### src/rtl/udp_frame_pkg.sv
// Shared constants for the UDP frame source: frame byte map, IP header words and FSM states.
// No logic; latency and backpressure live in the modules that import this package.
package udp_frame_pkg;

  localparam logic [6:0] PREAMBLE_END = 7'h07;
  localparam logic [6:0] IPID_ADDR    = 7'h1A;
  localparam logic [6:0] CSUM_ADDR    = 7'h20;
  localparam logic [6:0] PAYLOAD_BASE = 7'h32;
  localparam logic [4:0] PAYLOAD_LEN  = 5'd18;
  localparam logic [6:0] FRAME_END    = 7'h44;

  localparam logic [15:0] HDR_VER_TOS   = 16'h4500;
  localparam logic [15:0] HDR_TOT_LEN   = 16'h002E;
  localparam logic [15:0] HDR_TTL_PROTO = 16'h8011;

  // Nine 16-bit words go into the IP header sum.
  localparam logic [3:0] CSUM_LAST = 4'd8;

  typedef enum logic [2:0] {
    ST_IDLE,
    ST_CSUM,
    ST_FOLD,
    ST_START,
    ST_WAIT_BUSY,
    ST_SENDING
  } state_t;

endpackage

### src/rtl/udp_payload_pingpong.sv
// Two 18-byte payload banks: writes go to bank fill_sel, reads come from the other bank.
// Read data is registered (one cycle); no backpressure, writes beyond index 17 are dropped.
module udp_payload_pingpong
  import udp_frame_pkg::*;
(
  input  logic       clk20,
  input  logic       fill_sel,
  input  logic       wr_en,
  input  logic [4:0] wr_addr,
  input  logic [7:0] wr_data,
  input  logic       rd_en,
  input  logic [4:0] rd_idx,
  output logic [7:0] rd_data
);

  logic [7:0] mem [2][PAYLOAD_LEN];

  always_ff @(posedge clk20) begin
    if (wr_en && (wr_addr < PAYLOAD_LEN)) begin
      mem[fill_sel][wr_addr] <= wr_data;
    end
    if (rd_en && (rd_idx < PAYLOAD_LEN)) begin
      rd_data <= mem[~fill_sel][rd_idx];
    end
  end

endmodule

### src/rtl/udp_frame_source.sv
// Supplies the complete UDP frame byte stream to the 10BASE-T transmitter; pkt_data is one cycle after rdaddress.
// commit is taken only in IDLE (commit_ready) and never queued; start_tx follows an accepted commit by 11 cycles.
module udp_frame_source
  import udp_frame_pkg::*;
#(
  parameter logic [31:0] IP_SRC   = 32'hC0A8002C,
  parameter logic [31:0] IP_DST   = 32'hC0A80140,
  parameter logic [47:0] MAC_DST  = 48'h00248C88DDC0,
  parameter logic [47:0] MAC_SRC  = 48'h001234567890,
  parameter logic [15:0] UDP_PORT = 16'h0400
) (
  input  logic       clk20,
  input  logic       rst_n,
  input  logic       wr_en,
  input  logic [4:0] wr_addr,
  input  logic [7:0] wr_data,
  input  logic       commit,
  output logic       commit_ready,
  output logic       start_tx,
  input  logic       tx_busy,
  input  logic [6:0] rdaddress,
  output logic [7:0] pkt_data
);

  state_t       state, state_nxt;
  logic         commit_acc;
  logic         fill_sel;
  logic [15:0]  ip_id;
  logic [15:0]  csum_reg;
  logic [15:0]  csum_word;
  logic [19:0]  acc;
  logic [3:0]   csum_cnt;
  logic [16:0]  fold_t;
  logic [15:0]  fold_s;
  logic [399:0] hdr_vec;
  logic [7:0]   hdr_byte;
  logic [7:0]   hdr_q;
  logic [7:0]   pay_byte;
  logic         pay_sel_q;
  logic         in_payload;
  logic [4:0]   pay_idx;

  assign in_payload = (rdaddress >= PAYLOAD_BASE) && (rdaddress < FRAME_END);
  assign pay_idx    = 5'(rdaddress - PAYLOAD_BASE);

  udp_payload_pingpong u_payload (
    .clk20   (clk20),
    .fill_sel(fill_sel),
    .wr_en   (wr_en),
    .wr_addr (wr_addr),
    .wr_data (wr_data),
    .rd_en   (in_payload),
    .rd_idx  (pay_idx),
    .rd_data (pay_byte)
  );

  always_ff @(posedge clk20) begin
    if (!rst_n) begin
      state <= ST_IDLE;
    end else begin
      state <= state_nxt;
    end
  end

  always_comb begin
    state_nxt    = state;
    commit_ready = 1'b0;
    commit_acc   = 1'b0;
    case (state)
      ST_IDLE: begin
        commit_ready = 1'b1;
        if (commit) begin
          commit_acc = 1'b1;
          state_nxt  = ST_CSUM;
        end
      end
      ST_CSUM:      if (csum_cnt == CSUM_LAST) state_nxt = ST_FOLD;
      ST_FOLD:      state_nxt = ST_START;
      ST_START:     state_nxt = ST_WAIT_BUSY;
      ST_WAIT_BUSY: if (tx_busy) state_nxt = ST_SENDING;
      ST_SENDING:   if (!tx_busy) state_nxt = ST_IDLE;
      default:      state_nxt = ST_IDLE;
    endcase
  end

  always_comb begin
    csum_word = 16'h0000;
    case (csum_cnt)
      4'd0: csum_word = HDR_VER_TOS;
      4'd1: csum_word = HDR_TOT_LEN;
      4'd2: csum_word = ip_id;
      4'd4: csum_word = HDR_TTL_PROTO;
      4'd5: csum_word = IP_SRC[31:16];
      4'd6: csum_word = IP_SRC[15:0];
      4'd7: csum_word = IP_DST[31:16];
      4'd8: csum_word = IP_DST[15:0];
      default: csum_word = 16'h0000;
    endcase
    fold_t = {1'b0, acc[15:0]} + {13'h0000, acc[19:16]};
    fold_s = fold_t[15:0] + {15'h0000, fold_t[16]};
  end

  // Header bytes 00..31 laid out MSB-first; bytes 44..7F read as zero.
  always_comb begin
    hdr_vec = {{7{8'h55}}, 8'hD5, MAC_DST, MAC_SRC, 16'h0800,
               HDR_VER_TOS, HDR_TOT_LEN, ip_id, 16'h0000, HDR_TTL_PROTO, csum_reg,
               IP_SRC, IP_DST, UDP_PORT, UDP_PORT, 16'h001A, 16'h0000};
    hdr_byte = 8'h00;
    for (int i = 0; i < int'(PAYLOAD_BASE); i++) begin
      if (rdaddress == 7'(i)) hdr_byte = hdr_vec[399 - 8*i -: 8];
    end
  end

  always_ff @(posedge clk20) begin
    if (!rst_n) begin
      fill_sel  <= 1'b0;
      ip_id     <= 16'h0000;
      csum_reg  <= 16'h0000;
      acc       <= 20'h00000;
      csum_cnt  <= 4'd0;
      start_tx  <= 1'b0;
      hdr_q     <= 8'h00;
      pay_sel_q <= 1'b0;
    end else begin
      start_tx  <= (state == ST_START);
      hdr_q     <= hdr_byte;
      pay_sel_q <= in_payload;
      if (commit_acc) begin
        fill_sel <= ~fill_sel;
        acc      <= 20'h00000;
        csum_cnt <= 4'd0;
      end else if (state == ST_CSUM) begin
        acc      <= acc + {4'h0, csum_word};
        csum_cnt <= csum_cnt + 4'd1;
      end
      if (state == ST_FOLD) csum_reg <= ~fold_s;
      if ((state == ST_SENDING) && !tx_busy) ip_id <= ip_id + 16'd1;
    end
  end

  assign pkt_data = pay_sel_q ? pay_byte : hdr_q;

endmodule

### config.mk
export PLATFORM = asap7
export DESIGN_NAME = udp_frame_source
export DESIGN_NICKNAME = d
export VERILOG_FILES = /design/src/rtl/udp_frame_pkg.sv /design/src/rtl/udp_payload_pingpong.sv /design/src/rtl/udp_frame_source.sv
export SDC_FILE = /design/constraint.sdc
export NUM_CORES = 1
export LEC_CHECK = 0
export ABC_CLOCK_PERIOD_IN_PS = 670
export BUFFER_PORTS_ARGS = -buffer_cell BUFx2_ASAP7_75t_R
export CAP_MARGIN = 5
export CORE_MARGIN = 2
export CORE_UTILIZATION = 63
export CORNER = TC
export DETAILED_ROUTE_END_ITERATION = 8
export HOLD_SLACK_MARGIN = 5.0
export PLACE_DENSITY = 0.82
export SLEW_MARGIN = 25
export SYNTH_ARGS = -nofsm -noshare
export SYNTH_HDL_FRONTEND = slang
export SYNTH_SLANG_ARGS = --single-unit
### constraint.sdc
# times in ps, capacitances in fF
create_clock -name clk20 -period 670 [get_ports clk20]
set_input_delay 33.5 -clock clk20 [delete_from_list [all_inputs] [get_ports clk20]]
set_output_delay 33.5 -clock clk20 [all_outputs]
set_load 1 [all_outputs]
==> metrics.txt, run 1 <==
Die Y=25.0 µm; I/O pins=35; PD cells=6220 nW/µm²; pin count of the biggest net entering global routing=110; n_diodes=0; Pre-antenna DRT Iters=4; CP endpoint kind=flop; fill count=2171; Routed M2 length=2110 µm; Core Rows=77; Post-Syn Nets=2263; Port Buffer Count=34; # nets final=2194; Seq/Total Area, Yosys=38.4%; Netlist cell types=40; Mapped Cells=2235; Vias/cell=8.28; startpoint types=flop; class of the worst hold path=in -> reg; RSZ-0062 raised after global routing=no; routability congestion estimate from global placement=0.591; DR WL M4=645 µm; M3 WL=2820 µm; clock buffer depth=3; hold path cells=2; Worst Max-Slew Pin Slew=253 ps; Final Hold Fails=0; Die X=25.0 µm; WP data required=770 ps; Clock Root Buffer=BUFx4; maxcap violations=0; Synth area leaders=DFFHQNx1 (38%), NAND2x1 (8.5%), AO21x1 (8.0%), NOR2x1 (7.2%), OA211x2 (6.4%); Post-Syn Area=278 µm²; final setup violating endpoints=0; Num CTS Buffers=44; crit path DAT=661 ps; Mean Syn Cell Area=0.125 µm²; HPWL after DPL=3770 µm; Finished Layout Cells=2350; largest area contributor in the netlist=DFFHQNx1; clock sinks=366; Routed WL per cell=2.43 µm; Final TNS setup=0 ps; layout cell share with drive strength beyond 1=27.6%; Final ANT Viol Nets=0; area fraction of the dominant cell type after synthesis=38.4%; number of synthesized register bits=366; number of vias in the routed layout=19.5k; hold path endpoint=u_payload.mem[0][134]; min Tclk post-route=561 ps; CTS tree=built; Final period util=83.8%; outcome=completed; Peak Freq=1.78 GHz; GRT Residual Overflow=0; max reg flops=288; Crit Reg-Reg Endpoint=acc[17]; Max-slew headroom=21.0%; Core Area=436 µm²; latest clock arrival within the worst-skew pair=106 ps; Routed WL=5710 µm; vias in the first global route=17.1k; Largest regs=u_payload.mem (288), acc (20); Clock Skew=8.06 ps; Die ar.=626 µm²; critical path type=reg -> reg; Max VDD drop=2910 µV; initial core utilization=63.9%; Lkg Pwr=256 nW; Setup Buffers After CTS=0; worst hold margin=9.99 ps; area grow syn2layout=3.06%; drc violations=0; initial drt markers=574; ys async rst share=0%; worst reg2reg path depth=14; GR Util All Layers=10.6%; Max Slew Vio Count=0; Reg with most FFs=u_payload.mem; H-tree levels=2; ys flop type=DFFHQNx1; clk slew on worst S/H paths=16 ps; r2r startpoint=csum_cnt[2]; crit-path max FO=11; R2R Setup Slk=109 ps; Ys Warns=1; Placed Cells=2254; min-delay src=wr_data[6]; crit path from=csum_cnt[2]; first-pass GRT wire length=8740 µm
## placed cells by master, fill, tap and decap left out, types with 8 or more instances in the layout
master / Yosys / final
DFFHQNx1: 366 / 365
NAND2x1: 269 / 269
AO21x1: 255 / 255
NOR2x1: 228 / 228
INVx1: 166 / 166
OA211x2: 152 / 152
OA21x2: 139 / 139
OR3x1: 111 / 111
BUFx2: 178 / 62
AND3x1: 59 / 59
OR2x2: 47 / 47
AND2x2: 40 / 40
BUFx8: 0 / 40
OR4x1: 32 / 32
XNOR2x2: 30 / 30
OAI21x1: 28 / 28
OAI22x1: 24 / 24
AOI21x1: 15 / 15
XOR2x2: 14 / 14
MAJx2: 12 / 12
OA22x2: 9 / 9
BUFx4f: 0 / 9
AO33x2: 8 / 8
BUFx3: 0 / 8
## worst max path at each step
stage / endpoint / depth (start not counted) / slack [ps]
2_1_floorplan: csum_reg[3] / 12 / 171
3_3_place_gp: acc[18] / 14 / 127
3_5_place_dp: acc[17] / 14 / 119
4_1_cts: acc[17] / 14 / 115
5_1_grt: acc[17] / 14 / 88
6_report: acc[17] / 14 / 109
## report_power, final
group / switching [mW] / total [mW] / leakage, nW / internal, mW
Sequential: 0.0770 / 0.880 / 80.6 / 0.803
Combinational: 0.168 / 0.363 / 161 / 0.194
Clock: 0.234 / 0.541 / 15.0 / 0.307
Total: 0.479 / 1.78 / 256 / 1.30
## stage by stage
step | instance area (µm²) | power (mW) | setup WS (ps) | util [%]
floorplan | 278 | 1.22 | 171 | -
global placement | 273 | 1.24 | 127 | 62.7
detailed placement | 273 | 1.25 | 119 | 62.7
CTS | 286 | 1.78 | 115 | 65.6
global route | 287 | 1.83 | 88.5 | 65.8
finish | 287 | 1.78 | 109 | 65.8
## synth_stat cells, types with 4 or more instances
cell type  number
AND2x2         40
AND3x1         59
AND4x1          5
AO21x1        255
AO33x2          8
AOI211x1        5
AOI21x1        15
BUFx2         178
DFFHQNx1      366
INVx1         166
MAJx2          12
NAND2x1       269
NAND3x1         4
NOR2x1        228
NOR3x1          4
OA211x2       152
OA21x2        139
OA22x2          9
OA33x2          5
OAI21x1        28
OAI22x1        24
OR2x2          47
OR3x1         111
OR4x1          32
OR5x1           5
XNOR2x2        30
XOR2x2         14
## layer usage
| layer | track usage [%] | up-vias | part of all wire [%] |
|---|---|---|---|
| M1 | - | 7442 | - |
| M2 | 25.5 | 10700 | 37 |
| M3 | 21.9 | 1226 | 49 |
| M4 | 1.97 | 132 | 11 |
| M5 | 2.04 | 0 | 2.4 |
| M6 | 0 | 0 | 0 |
| M7 | 0 | - | 0 |
## critical path, cell delays in order (launching register included)
cell and delay, ps:
DFFHQNx1 83, INVx1 62, NAND2x1 39, AO21x1 38, INVx1 17, FAx1 26
OA31x2 38, AO21x1 24, AO31x2 24, OR5x1 51, NAND2x1 24, AO32x1 39
OA21x2 32, XNOR2x2 36, AND2x2 19
## area by class of cell
cell class	instances	area, µm²	share of cell area (%)
clock buffer	71	10.9	3.81
clock inverter	5	0.394	0.137
inverter	167	7.32	2.55
multi-input combinational	1523	151	52.7
sequential	366	107	37.2
tap	154	4.49	1.57
timing repair buffer	64	5.80	2.02
## repair_timing
item / in CTS / in global routing
hold endpoints to repair: 31 / 0
hold buffers: 16 / 0
gates resized for setup: 0 / 0
## kinds of logic after synthesis
kind of cell,count (synthesis),synth area share [%]
DFF,366,38.4
adders and majority gates,15,0.786
xor gates and xnor gates,44,2.54
AOI/OAI and AO/OA,659,25.2
buffers and inverters,346,7.35
and+or+nand+nor,805,25.8
Note: power is estimated with default switching activity, not from simulation.
==> run 2, diff against run 1 <==
Settings changed: ABC_CLOCK_PERIOD_IN_PS 670 to 510, CORE_UTILIZATION 63 to 57, PLACE_DENSITY 0.82 to 0.79.
Clock period 670 ps to 510 ps, I/O delays scaled along.
==> run 2 against run 1 <==
Against the previous run:
- worst setup slack got worse by 99 ps
- cell count fell by 0.43%
- count of clock-buffer cells in the layout fell by 41
- largest cell class unchanged
- highest routed layer unchanged
==> metrics.txt, run 2 (synthesis gave the netlist of run 1 again) <==
area grow syn2layout=2.59%; CTS tree=built; Max VDD drop=6440 µV; Die Y=26.1 µm; Core Area=482 µm²; I/O pins=35; number of vias in the routed layout=19.2k; crit-path cells=INVx2, FAx1, MAJx2, MAJx2, OR3x1, OR5x1, OR2x2, OR3x1, OR3x2, OR5x1, AO21x1, OA211x2; final core occ=59.3%; Core Rows=81; clock buffer depth=3; most common cell after layout, fill and taps aside=DFFHQNx1; max reg flops=288; vias in the first global route=16.8k; min Tclk post-route=500 ps; Final Hold Fails=0; CP bufs+invs=1; crit path DAT=585 ps; crit-path max FO=6; Port Buffer Count=34; outcome=completed; commonest non-fill, non-tap cells in the layout=DFFHQNx1 (365), NAND2x1 (269), AO21x1 (255); P_sw=0.625 mW; Clock Skew=10.3 ps; Pre-antenna DRT Iters=5; pin count of the biggest net entering global routing=70; Routed WL=5700 µm; Max Slew Vio Count=0; Routed WL per cell=2.44 µm; cell-internal power=1.63 mW; Final ANT Viol Nets=0; routability congestion estimate from global placement=0.590; Placed Cells=2288; CP endpoint kind=flop; GRT Residual Overflow=0; Die ar.=681 µm²; Peak Freq=2.00 GHz; Clk network pwr share=27.9%; Largest regs=u_payload.mem (288), acc (20); startpoint types=flop; drc violations=0; Sw Ratio=27.7%; Reg with most FFs=u_payload.mem; Crit path largest cell delay=63 ps; layout cell share with drive strength beyond 1=27.1%; Vias/cell=8.21; worst hold margin=10.6 ps; crit-path leading delay family=simple AND/OR/NAND/NOR gates; PD cells=7900 nW/µm²; maxcap violations=0; area post-placement=276 µm²; Final period util=98.0%; fin area=286 µm²; clk slew on worst S/H paths=17 ps; n_diodes=0; Num CTS Buffers=21; HPWL after DPL=3900 µm; H-tree levels=1; fill count=2390; initial core utilization=57.8%; final setup violating endpoints=0; R2R Setup Slk=10 ps; first-pass GRT wire length=8850 µm; Worst Max-Slew Pin Slew=185 ps; Final TNS setup=0 ps; clock sinks=366; # nets final=2192; Gate power share=21.2%; initial drt markers=499; Max-slew headroom=42.1%; RSZ-0062 raised after global routing=no; Finished Layout Cells=2340; class of the worst hold path=in -> reg; critical path type=reg -> reg; Max stage delay cell, worst path=DFFHQNx1; WP data required=595 ps; Die X=26.1 µm; latest clock arrival within the worst-skew pair=94 ps; Clock Root Buffer=BUFx8; sequential share of power=50.9%; GR Util All Layers=9.82%; Lkg Pwr=257 nW
-- run 2: cell count changes in the layout (fill, tap and decap cells not counted), sizes merged --
| cell | before | now |
|---|---|---|
| INV | 172 | 174 |
| BUF | 135 | 115 |
-- run 2: per-stage QoR --
stage	total power, mW	setup WS (ps)
5_1_grt	2.31	0.288
6_report	2.25	10.1
2_1_floorplan	1.60	11.2
4_1_cts	2.25	0.461
3_3_place_gp	1.64	17.0
3_5_place_dp	1.65	4.91
-- run 2: timing repair --
| action | CTS | global route |
|---|---|---|
| gates resized for setup | 1 | 1 |
| hold buffers | 13 | 0 |
| setup buffers | 0 | 2 |
| setup endpoints to repair | 1 | 1 |
| cloned | 0 | 0 |
| hold endpoints to repair | 29 | 0 |
-- run 2: layout make-up --
class,count,area [µm²],area share [%]
inverters,167,7.33,2.57
well taps,162,4.72,1.65
repair buffers,85,7.16,2.51
multi-input cells,1523,151,52.9
clock inverters,7,0.612,0.214
clock buffers,30,7.79,2.73
flip-flops and latches,366,107,37.4
-- run 2: final timing paths --
path	from	to	cells past startpoint
max	acc[17]	csum_reg[3]	12
min	commit	acc[15]	5
max reg2reg	acc[17]	csum_reg[3]	12
min reg2reg	csum_reg[7]	csum_reg[7]	1
-- run 2: worst reg2reg max path, stage delays in order (launching register included) --
cell and delay (ps):
DFFHQNx1 63, INVx2 18, FAx1 27, MAJx2 35, MAJx2 33, OR3x1 35, OR5x1 54, OR2x2 32
OR3x1 41, OR3x2 48, OR5x1 49, AO21x1 23, OA211x2 35
-- run 2: per-layer routing --
layer	wire (µm)	global-route usage, %	share of wire, %	vias to the layer above
M1	-	-	-	7421
M2	2130	23.4	37	10500
M3	2860	20.9	50	1140
M4	607	1.78	11	110
M5	104	1.41	1.8	0
M6	0	0	0	0
M7	0	0	0	-
-- run 2: power groups by stage --
stage | Combinational (mW) | Sequential (mW) | Clock [mW]
3_3_place_gp | 0.465 | 1.18 | 0
3_5_place_dp | 0.472 | 1.18 | 0
5_1_grt | 0.500 | 1.15 | 0.654
6_report | 0.478 | 1.15 | 0.629
2_1_floorplan | 0.436 | 1.16 | 0
4_1_cts | 0.475 | 1.15 | 0.630
==> run 3, diff against run 2 <==
Settings changed: ABC_CLOCK_PERIOD_IN_PS 510 to 590, CORE_UTILIZATION 57 to 65, PLACE_DENSITY 0.79 to 0.84.
Clock period 510 ps to 590 ps, I/O delays scaled along.
==> run 3 against run 2 <==
Against the previous run:
- global-route usage rose by 1.0 points
- non-clock buffer count down 6
- flip-flop and latch count is the same
- sequential share of layout area decreased by 0.45 points
- first-iteration DRC count up 2.2%
- sequential power is 13% lower
- worst setup slack gained 57 ps
- combinational power fell by 13%
- via count rose by 1.1%
- register-to-register slack improved by 57 ps
- die area shrank 10%
- clock power up 5.7%
==> metrics.txt, run 3 (synthesis gave the netlist of run 1 again) <==
Lkg Pwr=259 nW; pin count of the biggest net entering global routing=188; Max VDD drop=3500 µV; total power=2.08 mW; Core Area=423 µm²; Peak Freq=1.91 GHz; layout cell share with drive strength beyond 1=28.2%; # nets final=2210; final setup violating endpoints=0; crit-path max FO=6; Clock Skew=7.63 ps; clock buffer depth=3; vias in the first global route=17.2k; HPWL after DPL=3740 µm; fill count=2145; first-pass GRT wire length=8850 µm; GR Util All Layers=10.9%; clock sinks=366; Reg with most FFs=u_payload.mem; most common cell after layout, fill and taps aside=DFFHQNx1; clk slew on worst S/H paths=15 ps; GRT Residual Overflow=0; CTS tree=built; Max-slew headroom=41.8%; Core Rows=76; class of the worst hold path=in -> reg; Num CTS Buffers=45; drc violations=0; Routed WL per cell=2.40 µm; RSZ-0062 raised after global routing=no; Resize count post-CTS=0; Die X=24.7 µm; min Tclk post-route=523 ps; WP data required=686 ps; startpoint types=flop; n_diodes=0; Vias/cell=8.21; CP endpoint kind=flop; Final period util=88.6%; Final ANT Viol Nets=0; Pre-antenna DRT Iters=4; Die ar.=610 µm²; maxcap violations=0; Max Slew Vio Count=0; Largest regs=u_payload.mem (288), acc (20); initial drt markers=510; PD cells=7180 nW/µm²; routability congestion estimate from global placement=0.602; H-tree levels=2; initial core utilization=65.7%; Clock Root Buffer=BUFx4; Port Buffer Count=34; pre-CTS setup slack=71.3 ps; critical path type=reg -> reg; area grow syn2layout=3.84%; max reg flops=288; Final Hold Fails=0; Die Y=24.7 µm; Final TNS setup=0 ps; commonest non-fill, non-tap cells in the layout=DFFHQNx1 (365), NAND2x1 (269), AO21x1 (255); crit path DAT=619 ps; number of vias in the routed layout=19.4k; setup ws final=67.1 ps; latest clock arrival within the worst-skew pair=105 ps; Worst Max-Slew Pin Slew=186 ps; Routed WL=5680 µm; outcome=completed; I/O pins=35
-- run 3: metal layers --
layer,track usage (%),wire (µm),up-vias
M4,2.51,712,128
M7,0,0,-
M3,22.2,2770,1315
M2,26.1,2070,10500
M5,1.90,130,0
M1,-,-,7474
M6,0,0,0
-- run 3: area by class of cell --
class                           count  area (µm²)  share of cell area [%]
Tap cell                          152        4.43                    1.53
Inverter                          167        7.32                    2.53
Sequential cell                   366         107                    36.9
Multi-Input combinational cell   1523         151                    52.3
Clock buffer                       78        12.5                    4.31
Timing Repair Buffer               79        6.87                    2.38
-- run 3: final timing paths --
check / startpoint / to / depth (start not counted) / slack [ps]
hold / removal: wr_data[0] / u_payload.mem[0][120] / 2 / 9
hold reg to reg: csum_reg[12] / csum_reg[12] / 1 / 60
setup reg to reg: acc[0] / csum_reg[3] / 12 / 67
setup / recovery: acc[0] / csum_reg[3] / 12 / 67
-- run 3: critical path: stages, from the launching register on --
cell and delay [ps]:
DFFHQNx1 70, NOR2x1 22, FAx1 27, MAJx2 35, MAJx2 32, OR3x1 45, OR5x1 57, OR2x2 32
OR3x1 41, OR3x1 48, OR5x1 51, AO21x1 22, OA211x2 34
-- run 3: report_power, final --
group	internal, mW	switching [mW]
combinational	0.221	0.195
sequential	0.912	0.0826
clock	0.398	0.267
-- run 3: through the flow --
stage | hold slack [ps] | utilization [%] | area [µm²] | cells
2_1_floorplan | 50.2 | - | 278 | 2235
4_1_cts | 5.22 | 68.0 | 288 | 2358
6_report | 8.89 | 68.3 | 289 | 2365
3_5_place_dp | 58.2 | 64.7 | 274 | 2259
5_1_grt | 5.52 | 68.3 | 289 | 2365
3_3_place_gp | 58.1 | 64.7 | 274 | 2259
-- run 3: timing repair --
| action | 4_1_cts | 5_1_grt |
|---|---|---|
| hold buffers | 21 | 4 |
| endpoints found under the hold margin | 33 | 8 |
| setup buffers | 0 | 0 |
